<file path="config.mk">
export PLATFORM = ihp-sg13g2
export DESIGN_NAME = barrel_ctrl
export DESIGN_NICKNAME = d
export VERILOG_FILES = /design/src/rtl/barrel_ctrl.sv
export SDC_FILE = /design/constraint.sdc
export NUM_CORES = 1
export LEC_CHECK = 0
export ABC_AREA = 0
export BUFFER_PORTS_ARGS = -buffer_cell sg13g2_buf_2
export CORE_UTILIZATION = 25
export CTS_CLUSTER_DIAMETER = 60
export CTS_CLUSTER_SIZE = 7
export DETAILED_ROUTE_END_ITERATION = 7
export RECOVER_POWER = 50
export SETUP_SLACK_MARGIN = 0.15
export SLEW_MARGIN = 20
export SYNTH_ARGS = -nofsm -noshare
export SYNTH_HDL_FRONTEND = slang
export SYNTH_SLANG_ARGS = --single-unit
</file>
<file path="constraint.sdc">
create_clock -name clk -period 1.9 [get_ports clk]
set_clock_uncertainty 0.2 [all_clocks]
set_input_delay 0.095 -clock clk [delete_from_list [all_inputs] [get_ports clk]]
set_output_delay 0.095 -clock clk [all_outputs]
set_load 0.02 [all_outputs]
</file>
<file path="src/rtl/barrel_ctrl.sv">
// ============================================================================
// barrel_ctrl : rolling/falling barrel position and animation controller.
// Optional feature macro: BARREL_CTRL_KILL_EN (adds the kill input).
// Revision: 1.0
// ============================================================================
`default_nettype none

module barrel_ctrl #(
  parameter int SPAWN_X    = 100,
  parameter int SPAWN_Y    = 60,
  parameter int LEFT_EDGE  = 40,
  parameter int RIGHT_EDGE = 600,
  parameter int PITCH      = 80,
  parameter int FLOOR_Y    = 380,
  parameter int ROLL_STEP  = 2,
  parameter int FALL_STEP  = 4,
  parameter int ANIM_DIV   = 4
) (
  input  logic       clk,
  input  logic       rst,
`ifdef BARREL_CTRL_KILL_EN
  input  logic       kill,
`endif
  input  logic       frame_tick,
  input  logic       spawn,
  output logic [9:0] posX,
  output logic [8:0] posY,
  output logic [1:0] state,
  output logic [2:0] animation_state,
  output logic       done
);

  localparam int CW = (ANIM_DIV > 1) ? $clog2(ANIM_DIV) : 1;

  localparam logic [9:0]    C_SPAWN_X  = 10'(SPAWN_X);
  localparam logic [8:0]    C_SPAWN_Y  = 9'(SPAWN_Y);
  localparam logic [10:0]   C_LEFT     = 11'(LEFT_EDGE);
  localparam logic [10:0]   C_RIGHT    = 11'(RIGHT_EDGE);
  localparam logic [10:0]   C_ROLL     = 11'(ROLL_STEP);
  localparam logic [9:0]    C_FALL     = 10'(FALL_STEP);
  localparam logic [9:0]    C_PITCH    = 10'(PITCH);
  localparam logic [8:0]    C_FLOOR    = 9'(FLOOR_Y);
  localparam logic [CW-1:0] C_CNT_MAX  = CW'(ANIM_DIV - 1);

  localparam logic [2:0] C_ROLL1 = 3'b000;
  localparam logic [2:0] C_FALL1 = 3'b100;

  typedef enum logic [1:0] {
    S_INITIAL = 2'b00,
    S_ROLLING = 2'b01,
    S_FALLING = 2'b10
  } state_t;

  state_t        r_state;
  logic          r_dir;      // 0 = moving right, 1 = moving left
  logic [CW-1:0] r_cnt;
  logic [8:0]    r_target;

  logic          w_kill;
`ifdef BARREL_CTRL_KILL_EN
  assign w_kill = kill;
`else
  assign w_kill = 1'b0;
`endif

  // Horizontal motion, computed one bit wider so the edge tests cannot wrap
  logic [10:0] w_x_plus;
  logic [9:0]  w_x_minus;
  logic        w_right_hit;
  logic        w_left_hit;
  logic        w_edge;
  logic [9:0]  w_x_next;

  assign w_x_plus    = {1'b0, posX} + C_ROLL;
  assign w_x_minus   = posX - C_ROLL[9:0];
  assign w_right_hit = (w_x_plus >= C_RIGHT);
  assign w_left_hit  = ({1'b0, posX} <= (C_LEFT + C_ROLL));
  assign w_edge      = r_dir ? w_left_hit : w_right_hit;
  assign w_x_next    = w_edge ? (r_dir ? C_LEFT[9:0] : C_RIGHT[9:0])
                              : (r_dir ? w_x_minus : w_x_plus[9:0]);

  logic [9:0] w_y_plus;
  logic       w_land;
  logic [9:0] w_target_sum;
  logic       w_above_floor;

  assign w_y_plus      = {1'b0, posY} + C_FALL;
  assign w_land        = (w_y_plus >= {1'b0, r_target});
  assign w_target_sum  = {1'b0, posY} + C_PITCH;
  assign w_above_floor = (posY < C_FLOOR);

  logic          w_wrap;
  logic [CW-1:0] w_cnt_next;
  logic [2:0]    w_roll_anim;

  assign w_wrap      = (r_cnt == C_CNT_MAX);
  assign w_cnt_next  = w_wrap ? '0 : r_cnt + 1'b1;
  assign w_roll_anim = r_dir ? {1'b0, animation_state[1:0] - 2'd1}
                             : {1'b0, animation_state[1:0] + 2'd1};

  assign state = r_state;

  always_ff @(posedge clk) begin
    if (rst) begin
      r_state         <= S_INITIAL;
      posX            <= C_SPAWN_X;
      posY            <= C_SPAWN_Y;
      animation_state <= C_ROLL1;
      r_dir           <= 1'b0;
      r_cnt           <= '0;
      r_target        <= '0;
      done            <= 1'b0;
    end else begin
      done <= 1'b0;
      case (r_state)
        S_INITIAL: begin
          if (spawn) begin
            posX            <= C_SPAWN_X;
            posY            <= C_SPAWN_Y;
            r_dir           <= 1'b0;
            animation_state <= C_ROLL1;
            r_cnt           <= '0;
            r_state         <= S_ROLLING;
          end
        end

        S_ROLLING: begin
          if (w_kill) begin
            r_state <= S_INITIAL;
            done    <= 1'b1;
          end else if (frame_tick) begin
            posX <= w_x_next;
            if (w_edge) begin
              // Edge event owns the animation; any pending wrap is dropped
              if (w_above_floor) begin
                r_target        <= w_target_sum[8:0];
                animation_state <= C_FALL1;
                r_cnt           <= '0;
                r_state         <= S_FALLING;
              end else begin
                r_state <= S_INITIAL;
                done    <= 1'b1;
              end
            end else begin
              r_cnt <= w_cnt_next;
              if (w_wrap) begin
                animation_state <= w_roll_anim;
              end
            end
          end
        end

        S_FALLING: begin
          if (w_kill) begin
            r_state <= S_INITIAL;
            done    <= 1'b1;
          end else if (frame_tick) begin
            if (w_land) begin
              posY            <= r_target;
              r_dir           <= ~r_dir;
              animation_state <= C_ROLL1;
              r_cnt           <= '0;
              r_state         <= S_ROLLING;
            end else begin
              posY  <= w_y_plus[8:0];
              r_cnt <= w_cnt_next;
              if (w_wrap) begin
                animation_state <= animation_state ^ 3'b001;
              end
            end
          end
        end

        default: begin
          r_state <= S_INITIAL;
        end
      endcase
    end
  end

endmodule

`default_nettype wire

</file>
# After elaboration in Yosys (flattened, before gate mapping)
# Index checks and enable logic that the tools add are counted.
# totals
latchBits	0
memories	0
inputBits	4
output_inout_bits	25
register_bits	37
ramBits	0
romBits	0
word_cells	90
# classes
n_addsub	7
multipliers	0
n_div	0
shifts	0
eq_ne	11
mux	41
order_cmp	4
bitwise	5
reduce_logical	13
# ops
cell	count
$mux 10	5
$mux 2	14
$mux 9	3
$mux 3	7
$pmux 10 s2	1
$pmux 9 s2	1
$reduce_and 7->1	2
$pmux 2 s3	2
$add 10x2->11 const B	1
$ge 11x10->1 const B	1
$add 9x3->10 const B	1
$ge 10x9->1	1
$le 10x6->1 const B	1
$ne 2x2->1 const B	5
$reduce_and 5->1	2
$sub 10x2->10 const B	1
$add 9x7->9 const B	1
$lt 9x9->1 const B	1
$ne 3x3->1 const B	3
$pmux 3 s3	1
$reduce_and 4->1	2
$mux 1	6
$reduce_and 3->1	2
$not 1->1	5
other kinds (9)	12

# Longest topological paths before layout
# Gate-level depths: netlist of run 1.
# depth
depth_word	6
depth_mapped	11

# Worst setup path after synthesis of run 1
# OpenSTA, ideal clock, no wires.
# synth_timing
kind	reg-to-reg
from	register posY[5]
to	register r_target[3]
path_stages_with_launch	12
arrival_time_ns	1.630
setup_ns	0.117
setup_slack_ns	-0.046
n_path_buf	3
cell_sequence	dfrbpq_1 -> and4_1 -> buf_1 -> and2_1 -> buf_4 -> o21ai_1 -> o21ai_1 -> a21oi_2 -> nand4_1 -> buf_4 -> mux2_1 -> and2_1
# synth_between
elab_chain_cells	2
# synth_rtl
element	line	source
start: declaration	27	output logic [8:0] posY,
start signal: assignment	159	posY <= r_target;
start signal: assignment	165	posY <= w_y_plus[8:0];
$lt 9x9->1	90	assign w_above_floor = (posY < C_FLOOR);
$reduce_and 4->1 (no source line)	n/a	
end signal: assignment	136	r_target <= w_target_sum[8:0];
end: declaration	57	logic [8:0] r_target;
# No other way between the ends.
# A chain may end at the register's enable or synchronous reset.

# Worst setup path after layout of run 1
# layout_timing
from	register posY[4]
to	register animation_state[1]
# layout_between
elab_chain_cells	4
# layout_rtl
element	line	source
$add 9x3->10	87	assign w_y_plus = {1'b0, posY} + C_FALL;
$ge 10x9->1	88	assign w_land = (w_y_plus >= {1'b0, r_target});
$ne 2x2->1 (no source line)	n/a	
$reduce_and 7->1 (no source line) (*)	n/a	
end signal: assignment	147	animation_state <= w_roll_anim;
end signal: assignment	168	animation_state <= animation_state ^ 3'b001;
end: declaration	29	output logic [2:0] animation_state,
# Mark *: on every way between the ends. The rest lies on a longest branch, timed or not.

==> summary.txt, run 1 <==
Worst hold path
  – Origin of the worst min-delay path: spawn
  – Hold depth: 4
  – Type of the most critical hold path: in -> reg
  – Hold Path End: posX[5]

Status
  – Status: finished, final reports clean

Power
  – Pwr Total: 1.588 mW
  – Sw Ratio: 19.55%
  – Internal: 1.277 mW
  – Switch Pwr: 310.4 uW
  – Clock share of power: 24.5%
  – Total power divided by cell area: 275.1 mW/mm^2
  – Pleak: 773.4 nW
  – Max VDD drop: 0.004555 V
  – Logic pwr share: 10.6%
  – Reg power frac: 64.9%

Synthesis
  – Syn_area_per_cell: 13.99 um^2
  – Post-Synthesis Cells: 327
  – Part of the Yosys area used for sequential elements: 38.56%
  – Warnings, synthesis: 1
  – Simple-Gate Fraction of Synth Area: 25.78%
  – Synth cell count leaders: 38 x o21ai_1, 36 x dfrbpq_1, 29 x a21oi_1
  – Synth top area cells: dfrbpq_1 39%, o21ai_1 7.5%, a21oi_1 5.8%
  – Largest family of logic cells by synthesized area: simple AND/OR/NAND/NOR gates
  – Netlist cell types: 33
  – Dominant synthesized flop cell: dfrbpq_1
  – Count leader, synth: o21ai_1
  – Synthesized flop and latch total: 36
  – Synth top area share: 38.56%
  – Mapped Area: 0.004574 mm^2
  – Post-synth top area cell: dfrbpq_1
  – Mux cell area share after synthesis: 5.157%
  – XOR/XNOR Fraction of Synth Area: 2.856%
  – Post-synthesis compound-gate area fraction: 21.10%

Floorplan
  – Ports: 29
  – Tap Count: 0
  – Chip width: 170.3 um
  – Initial Util: 25.63%
  – Core area: 0.01784 mm^2
  – Die area: 0.02899 mm^2
  – Site row count: 35
  – Die H: 170.3 um

STA
  – Final worst slack: 0.09111 ns
  – Setup violators final: 0
  – Fmax: 552.8 MHz
  – Max-slew violations: 0
  – RSZ-0062 raised after global routing: true
  – Fin. Hold Viols: 0
  – Min Hold Slack: 0.09118 ns
  – Fin crit share: 95.20%
  – Fin crit period: 1.809 ns
  – Slew Limit Headroom: 90.53%
  – Pins over their fanout limit: 0
  – Tightest Pin Transition: 0.2374 ns

Placement
  – Gpl congestion: 0.4609
  – DPL Wire Length: 7357 um
  – Port-buffer cells: 27
  – Post-Place Setup Slack: 0.01012 ns
  – Inst Count DP: 403

Critical path
  – Worst reg2reg setup slack: 0.09 ns
  – Worst path slowest cell: and4_2
  – CP Max Fanout: 6
  – Worst flop-to-flop path startpoint: posY[4]
  – Setup Crit Path Kind: reg -> reg
  – Critical Path RT: 1.81 ns
  – RR Endpoint: animation_state[1]
  – Worst path cell trace: and4_2, a221oi_1, nand3b_1, nor2b_1, a221oi_1, buf_2, o21ai_1, buf_2, o21ai_1, a21oi_2
  – Crit path arrival time: 1.72 ns
  – CP startpoint kind: register
  – R2R depth: 10
  – Worst setup EP type: register
  – Crit-path max cell delay: 0.22 ns

Drt
  – DRC Markers: 0
  – Routed WL: 10150 um
  – Via Count: 2658
  – Wire length per cell: 22.17 um
  – Vias per cell: 5.803
  – Pre-antenna DRT Iters: 4
  – DRT iter0 DRCs: 162
  – Routed Antenna Nets: 0

Finish
  – Layout net count: 458
  – Diodes inserted: 0
  – Post-Layout Cell Count: 458
  – Share of post-route cells with drive strength above 1: 15.50%
  – Finished Core Util: 32.34%
  – Area Overhead vs Synth: 26.18%

Global route
  – First-pass GRT wire length: 15740 um
  – Initial antenna violation count: 0
  – Largest net degree at the start of global routing: 9
  – GR Util All Layers: 4.741%
  – Vias in the first global route: 2565
  – Total congestion overflow: 0

Clock network
  – Clock latency at the later pin of the worst-skew pair: 0.23 ns
  – CTS max path bufs: 2
  – TritonCTS Buffers: 9
  – CTS tree: done
  – Clk slew on worst S/H paths: 0.04 ns
  – Root buf cell: buf_4
  – H-tree depth: 3
  – TritonCTS Sinks: 36

Flow run
  – Max_cap viols: 0
## layer usage
layer   wire length [um]  vias up  GRT usage (%)  share of wire (%)
Metal1                 -     1393              -                  -
Metal2              5461     1174          12.75                 54
Metal3              4216       89          6.870                 42
Metal4               471        2              0                4.6
Metal5                 4        -              0              0.039
## worst max path at each step
stage	endpoint	start	slack (ns)	cells past startpoint
2_1_floorplan	r_target[3]	posX[8]	0.06	9
5_1_grt	r_target[8]	posX[2]	-0.03	9
3_3_place_gp	animation_state[1]	posY[4]	0.02	9
4_1_cts	animation_state[1]	posY[3]	0.15	9
6_report	animation_state[1]	posY[4]	0.09	10
3_5_place_dp	animation_state[1]	posY[4]	0.01	9
## cell type report
| cell class | count | area (um^2) |
|---|---|---|
| tie cells | 37 | 268.5 |
| inverters | 21 | 116.1 |
| flip-flops and latches | 36 | 1778 |
| repair buffers | 98 | 823.7 |
| multi-input cells | 251 | 2618 |
| fillers | 1211 | 12070 |
| clock buffers | 11 | 145.2 |
| clock inverters | 4 | 21.77 |
## flip-flops by register name (all words and copies together), names as in the netlist
register,count
r_target,9
animation_state,3
done,1
posY,9
r_dir,1
posX,9
r_cnt,2
state,2
## power by group through the flow
| stage | Clock, mW | Combinational (mW) | Sequential, mW |
|---|---|---|---|
| detailed placement | 0 | 0.139 | 1.04 |
| global placement | 0 | 0.137 | 1.04 |
| CTS | 0.406 | 0.152 | 1.03 |
| global route | 0.444 | 0.186 | 1.03 |
| floorplan | 0 | 0.0900 | 1.05 |
| finish | 0.389 | 0.168 | 1.03 |
## per-stage QoR
stage | TNS [ns] | cell area (um^2)
2_1_floorplan | 0 | 4855
3_3_place_gp | 0 | 5147
3_5_place_dp | 0 | 5147
4_1_cts | 0 | 5601
5_1_grt | -0.1611 | 5772
6_report | 0 | 5772
## logic make-up (layout without fill, tap and decap cells)
logic type / count (synthesis) / after routing
AO/OA/AOI/OAI: 95 / 95
XOR/XNOR: 9 / 9
buffers and inverters: 38 / 134
flip-flops: 36 / 36
multiplexers: 13 / 13
other: 2 / 37
AND/OR/NAND/NOR: 134 / 134
## critical path: cells and delay by family, from the launching register on
family	cells	cell delay [ns]
AND/OR/NAND/NOR	3	0.53
flip-flops	1	0.20
buffers and inverters	2	0.25
AO/OA/AOI/OAI	5	0.48
## layout by cell type, fill, tap and decap left out, types with 6 or more instances in the layout
cell type,count
o21ai_1,38
dfrbpq_1,28
a22oi_1,7
mux2_1,13
nor3_1,7
nor2_1,27
a21oi_1,21
inv_1,24
buf_2,25
xnor2_1,6
dfrbpq_2,8
a21oi_2,9
nand2b_1,12
tiehi,36
nand2_1,24
buf_1,68
a21o_1,13
nand3_1,11
a221oi_1,7
buf_4,11
and2_1,16
## repair_timing
item | 4_1_cts | 5_1_grt
hold endpoints to repair | 10 | 0
endpoints found under the setup margin | 25 | 29
setup buffers | 25 | 11
gates cloned | 0 | 0
resized for setup | 9 | 21
hold buffers | 4 | 0
pin swaps | 10 | 19
No activity file was read; power rests on OpenSTA's default activity.
==> run 2, diff against run 1 <==
--- a/config.mk
+++ b/config.mk
@@ -7,10 +7,11 @@
 export LEC_CHECK = 0
 export ABC_AREA = 0
 export BUFFER_PORTS_ARGS = -buffer_cell sg13g2_buf_2
-export CORE_UTILIZATION = 25
-export CTS_CLUSTER_DIAMETER = 60
+export CORE_UTILIZATION = 46
+export CTS_CLUSTER_DIAMETER = 100
 export CTS_CLUSTER_SIZE = 7
 export DETAILED_ROUTE_END_ITERATION = 7
+export PLACE_DENSITY = 0.68
 export RECOVER_POWER = 50
 export SETUP_SLACK_MARGIN = 0.15
 export SLEW_MARGIN = 20
==> run 2 against run 1 <==
Net effect: worst setup slack worse by 0.066 ns; maximum frequency shrank 3.5%; routed wire length down 1.9%; final cell count up 4.1%; global-route usage increased by 2.6 points; register-to-register slack got worse by 0.07 ns; via count grew 3.1%; critical path type unchanged; worst hold slack improved by 0.011 ns; sequential power about the same; critical path depth grew 1.
==> summary.txt, run 2 (synthesized netlist as in run 1, its figures left out) <==
Status
  – Status: finished, final reports clean

Global route
  – First-pass GRT wire length: 15080 um
  – Largest net degree at the start of global routing: 9
  – Vias in the first global route: 2566
  – Total congestion overflow: 0
  – Initial antenna violation count: 0
  – GR Util All Layers: 7.311%

STA
  – Fin. Hold Viols: 0
  – RSZ-0062 raised after global routing: true
  – Fmax: 533.3 MHz
  – Fin crit share: 98.70%
  – Slew Limit Headroom: 89.66%
  – Max-slew violations: 0
  – Setup TNS: 0 ns
  – Tightest Pin Transition: 0.2594 ns
  – Final worst slack: 0.02476 ns
  – Setup violators final: 0
  – Pins over their fanout limit: 0
  – Fin crit period: 1.875 ns

Power
  – Pleak: 260.0 nW
  – Pwr Total: 1.579 mW
  – Total power divided by cell area: 267.4 mW/mm^2
  – Max VDD drop: 0.005447 V

Floorplan
  – Site row count: 26
  – Chip width: 134.7 um
  – Die area: 0.01815 mm^2
  – Ports: 29
  – Core area: 0.009765 mm^2
  – Tap Count: 0
  – Initial Util: 46.84%
  – Die H: 134.7 um

Drt
  – Wire length per cell: 20.87 um
  – DRT iter0 DRCs: 189
  – Via Count: 2741
  – DRC Markers: 0
  – Routed WL: 9956 um
  – Vias per cell: 5.746
  – Metal3 wire len: 4171 um
  – Routed Antenna Nets: 0
  – Pre-antenna DRT Iters: 5
  – Wl on Metal2: 5161 um
  – Metal4 WL: 596 um

Finish
  – Most frequent cells in the layout: 87 x buf_1, 38 x o21ai_1, 36 x tiehi
  – Share of post-route cells with drive strength above 1: 14.26%
  – Seq. cell area: 0.001782 mm^2
  – Fill count: 575
  – Commonest non-fill, non-tap cell in the layout: buf_1
  – Area of the multi-input gates: 0.002566 mm^2
  – Layout net count: 476
  – Largest regs: posX: 9 flops, posY: 9 flops, r_target: 9 flops
  – Post-Layout Cell Count: 477
  – Area Overhead vs Synth: 29.12%
  – Finished Core Util: 60.48%
  – Diodes inserted: 0

Clock network
  – Clk slew on worst S/H paths: 0.04 ns
  – CTS tree: done
  – Root buf cell: buf_4
  – TritonCTS Buffers: 9
  – Clock latency at the later pin of the worst-skew pair: 0.23 ns
  – CTS max path bufs: 2
  – H-tree depth: 3
  – TritonCTS Sinks: 36

Critical path
  – Delay-heaviest family, CP: compound AO/OA/AOI/OAI gates
  – Critical Path RT: 1.81 ns
  – Worst path slowest cell: and4_2
  – Crit-path max cell delay: 0.22 ns
  – Crit path buf inv count: 3
  – Most numerous cell on the critical path: buf_1
  – CP Max Fanout: 5
  – Setup Crit Path Kind: reg -> reg
  – Worst path cell trace: and4_2, a221oi_1, nand3b_1, buf_1, buf_1, a221oi_1, o21ai_1, buf_1, a21oi_1, o21ai_1, a21o_1
  – Crit path arrival time: 1.78 ns
  – CP startpoint kind: register
  – Worst setup EP type: register

Placement
  – DPL Wire Length: 7025 um
  – Port-buffer cells: 27
  – Post-Place Setup Slack: -0.006211 ns
  – Inst Count DP: 405
  – Gpl congestion: 0.4617

Worst hold path
  – Type of the most critical hold path: reg -> reg

Flow run
  – Max_cap viols: 0
run 2: cell types whose count changed in the layout (fill, tap and decap cells not counted), moves of 2 or more:
cell / delta
buf_1: +19
a21oi_1: +5
a21oi_2: -5
buf_8: +4
buf_2: -2
dfrbpq_1: -2
dfrbpq_2: +2
dlygate4sd3_1: -2
nor4_1: +2
nor4_2: -2
run 2: worst min-delay path, stage by stage (launching register included):
cell and delay [ns]:
dfrbpq_1 0.18, nand2_1 0.03, a21oi_1 0.05
run 2: where the power goes:
group          total (mW)  internal [mW]  switching (mW)
Combinational       0.162         0.0606           0.101
Sequential           1.03           1.02          0.0111
Clock               0.386          0.198           0.188
run 2: worst paths after layout:
check | endpoint | start | slack, ns | depth (start not counted)
setup / recovery | posY[3] | posY[3] | 0.02 | 11
hold / removal | animation_state[2] | animation_state[2] | 0.10 | 2
setup reg to reg | posY[3] | posY[3] | 0.02 | 11
hold reg to reg | animation_state[2] | animation_state[2] | 0.10 | 2
run 2: timing repair:
action                                 in CTS  in global routing
endpoints found under the hold margin       9                  0
gates resized for setup                    13                 21
setup buffers                              14                 40
setup endpoints to repair                  25                 27
hold buffers                                2                  0
pin swaps                                   8                 22
run 2: stage by stage:
| step | hold slack (ns) | instance area [um^2] |
|---|---|---|
| floorplan | -0.0001919 | 4855 |
| global placement | 0.09237 | 5160 |
| detailed placement | 0.09333 | 5160 |
| CTS | 0.07162 | 5514 |
| global route | 0.1177 | 5906 |
| finish | 0.1026 | 5906 |
run 2: layout make-up:
cell class / instances / share of cell area, %
Timing Repair Buffer: 116 / 16.90
Multi-Input combinational cell: 251 / 43.44
Tie cell: 37 / 4.547
Clock inverter: 4 / 0.3687
Sequential cell: 36 / 30.17
Inverter: 21 / 1.997
Clock buffer: 12 / 2.581
run 2: per-layer routing:
metal / part of all wire [%] / up-vias / track usage (%)
Metal1: - / 1423 / -
Metal2: 52 / 1204 / 18.69
Metal3: 42 / 110 / 11.26
Metal4: 6.0 / 4 / 0.1824
Metal5: 0.26 / - / 0
==> run 3, diff against run 2 <==
--- a/config.mk
+++ b/config.mk
@@ -7,11 +7,13 @@
 export LEC_CHECK = 0
 export ABC_AREA = 0
 export BUFFER_PORTS_ARGS = -buffer_cell sg13g2_buf_2
-export CORE_UTILIZATION = 46
+export CELL_PAD_IN_SITES_DETAIL_PLACEMENT = 0
+export CELL_PAD_IN_SITES_GLOBAL_PLACEMENT = 2
+export CORE_UTILIZATION = 34
 export CTS_CLUSTER_DIAMETER = 100
 export CTS_CLUSTER_SIZE = 7
 export DETAILED_ROUTE_END_ITERATION = 7
-export PLACE_DENSITY = 0.68
+export PLACE_DENSITY_LB_ADDON = 0.1
 export RECOVER_POWER = 50
 export SETUP_SLACK_MARGIN = 0.15
 export SLEW_MARGIN = 20
==> run 3 against run 2 <==
Net effect: clock-buffer cell count unchanged; core utilization down 17 points; non-clock buffer count is 27 lower; die area is 26% higher; worst hold slack lost 0.017 ns.
==> summary.txt, run 3 (synthesized netlist as in run 1, its figures left out) <==
Power
  – Sw Ratio: 19.82%
  – Logic pwr share: 10.1%
  – Pwr Total: 1.592 mW
  – Reg power frac: 64.6%
  – Pleak: 477.5 nW
  – Max VDD drop: 0.004667 V
  – Total power divided by cell area: 281.6 mW/mm^2
  – Internal: 1.276 mW
  – Switch Pwr: 315.6 uW
  – Clock share of power: 25.3%

Floorplan
  – Initial Util: 34.87%
  – Ports: 29
  – Die H: 151.0 um
  – Core area: 0.01312 mm^2
  – Die area: 0.02280 mm^2
  – Chip width: 151.0 um
  – Tap Count: 0
  – Site row count: 30

STA
  – Fin crit period: 1.789 ns
  – Pins over their fanout limit: 0
  – Fin. Hold Viols: 0
  – Min Hold Slack: 0.08531 ns
  – Max-slew violations: 0
  – Tightest Pin Transition: 0.2360 ns
  – RSZ-0062 raised after global routing: true
  – Final worst slack: 0.1109 ns
  – Slew Limit Headroom: 90.59%
  – Fin crit share: 94.16%
  – Fmax: 558.9 MHz
  – Setup violators final: 0
  – Setup TNS: 0 ns

Finish
  – Finished Core Util: 43.10%
  – Post-route cell area: 0.005654 mm^2
  – Share of post-route cells with drive strength above 1: 12.67%
  – Post-Layout Cell Count: 450
  – Most frequent cells in the layout: 68 x buf_1, 38 x o21ai_1, 36 x tiehi
  – Diodes inserted: 0
  – Area Overhead vs Synth: 23.60%
  – Fill count: 871
  – Commonest non-fill, non-tap cell in the layout: buf_1
  – Largest regs: posX: 9 flops, posY: 9 flops, r_target: 9 flops
  – Layout net count: 449

Drt
  – Pre-antenna DRT Iters: 4
  – Metal3 wire len: 4769 um
  – Routed WL: 10160 um
  – DRC Markers: 0
  – Routed Antenna Nets: 0
  – Wire length per cell: 22.58 um
  – DRT iter0 DRCs: 173
  – Metal4 WL: 94 um
  – Vias per cell: 5.569
  – Wl on Metal2: 5298 um
  – Via Count: 2506

Global route
  – Vias in the first global route: 2605
  – First-pass GRT wire length: 16000 um
  – Largest net degree at the start of global routing: 9
  – GR Util All Layers: 6.350%
  – Total congestion overflow: 0
  – Initial antenna violation count: 0

Clock network
  – CTS max path bufs: 2
  – TritonCTS Buffers: 9
  – H-tree depth: 3
  – TritonCTS Sinks: 36
  – CTS tree: done
  – Clock latency at the later pin of the worst-skew pair: 0.24 ns
  – Root buf cell: buf_4
  – Clk slew on worst S/H paths: 0.05 ns

Placement
  – Area post-placement: 0.005184 mm^2
  – Inst Count DP: 408
  – Gpl congestion: 0.4650
  – DPL Wire Length: 7701 um
  – Port-buffer cells: 27
  – Post-Place Setup Slack: 0.01474 ns

Critical path
  – Worst reg2reg setup slack: 0.11 ns
  – RR Endpoint: r_cnt[0]
  – Worst flop-to-flop path startpoint: posY[4]
  – Critical Path RT: 1.80 ns
  – R2R depth: 12
  – Worst setup EP type: register
  – Crit path launch: posY[4]
  – Crit path arrival time: 1.69 ns
  – Crit path capture: r_cnt[0]
  – CP startpoint kind: register
  – Setup Crit Path Kind: reg -> reg
  – CP Max Fanout: 6

Worst hold path
  – Type of the most critical hold path: in -> reg
  – Origin of the worst min-delay path: spawn

Flow run
  – Max_cap viols: 0

Status
  – Status: finished, final reports clean
[run 3: cell count changes in the layout (fill, tap and decap cells not counted), sizes merged]
cell	before	now
buf	126	99
[run 3: cell type report]
class | instances | area (um^2) | area share (%)
Clock inverter | 4 | 21.77 | 0.3851
Clock buffer | 12 | 152.4 | 2.696
Inverter | 21 | 116.1 | 2.054
Multi-Input combinational cell | 251 | 2576 | 45.57
Timing Repair Buffer | 89 | 740.3 | 13.09
Sequential cell | 36 | 1778 | 31.45
Tie cell | 37 | 268.5 | 4.750
[run 3: worst max-delay path, cell delays in order (launching register included)]
cell and delay [ns]:
dfrbpq_2 0.21, and4_2 0.23, buf_2 0.11, nand4_1 0.11, o21ai_1 0.08, a21o_1 0.10
a221oi_1 0.04, buf_4 0.11, buf_1 0.07, o21ai_1 0.12, buf_2 0.13, nand3b_1 0.09
a21oi_1 0.07
[run 3: how the worst min path moves through the flow]
stage	slack [ns]	to	cells after the start
global placement	0.1	r_target[2]	2
finish	0.09	posX[5]	4
CTS	0.08	posX[5]	4
floorplan	-0.0002	done	2
detailed placement	0.1	r_target[2]	2
global route	0.09	posX[5]	4
[run 3: power by group through the flow]
stage | clock [mW] | sequential [mW] | combinational, mW
3_3_place_gp | 0 | 1.04 | 0.147
4_1_cts | 0.422 | 1.03 | 0.156
3_5_place_dp | 0 | 1.04 | 0.146
6_report | 0.402 | 1.03 | 0.161
2_1_floorplan | 0 | 1.05 | 0.0900
5_1_grt | 0.454 | 1.03 | 0.180
[run 3: what timing repair did]
| action | in CTS | in global routing |
|---|---|---|
| endpoints found under the setup margin | 26 | 28 |
| setup buffers | 13 | 11 |
| pin swaps | 11 | 19 |
| hold endpoints to repair | 10 | 0 |
| resized for setup | 15 | 15 |
| hold buffers | 2 | 0 |
[run 3: routing by layer]
layer | GRT usage [%] | share of wire (%) | vias up
Metal1 | - | - | 1368
Metal2 | 14.96 | 52 | 1118
Metal3 | 10.86 | 47 | 20
Metal4 | 0 | 0.93 | 0
Metal5 | 0 | 0 | -
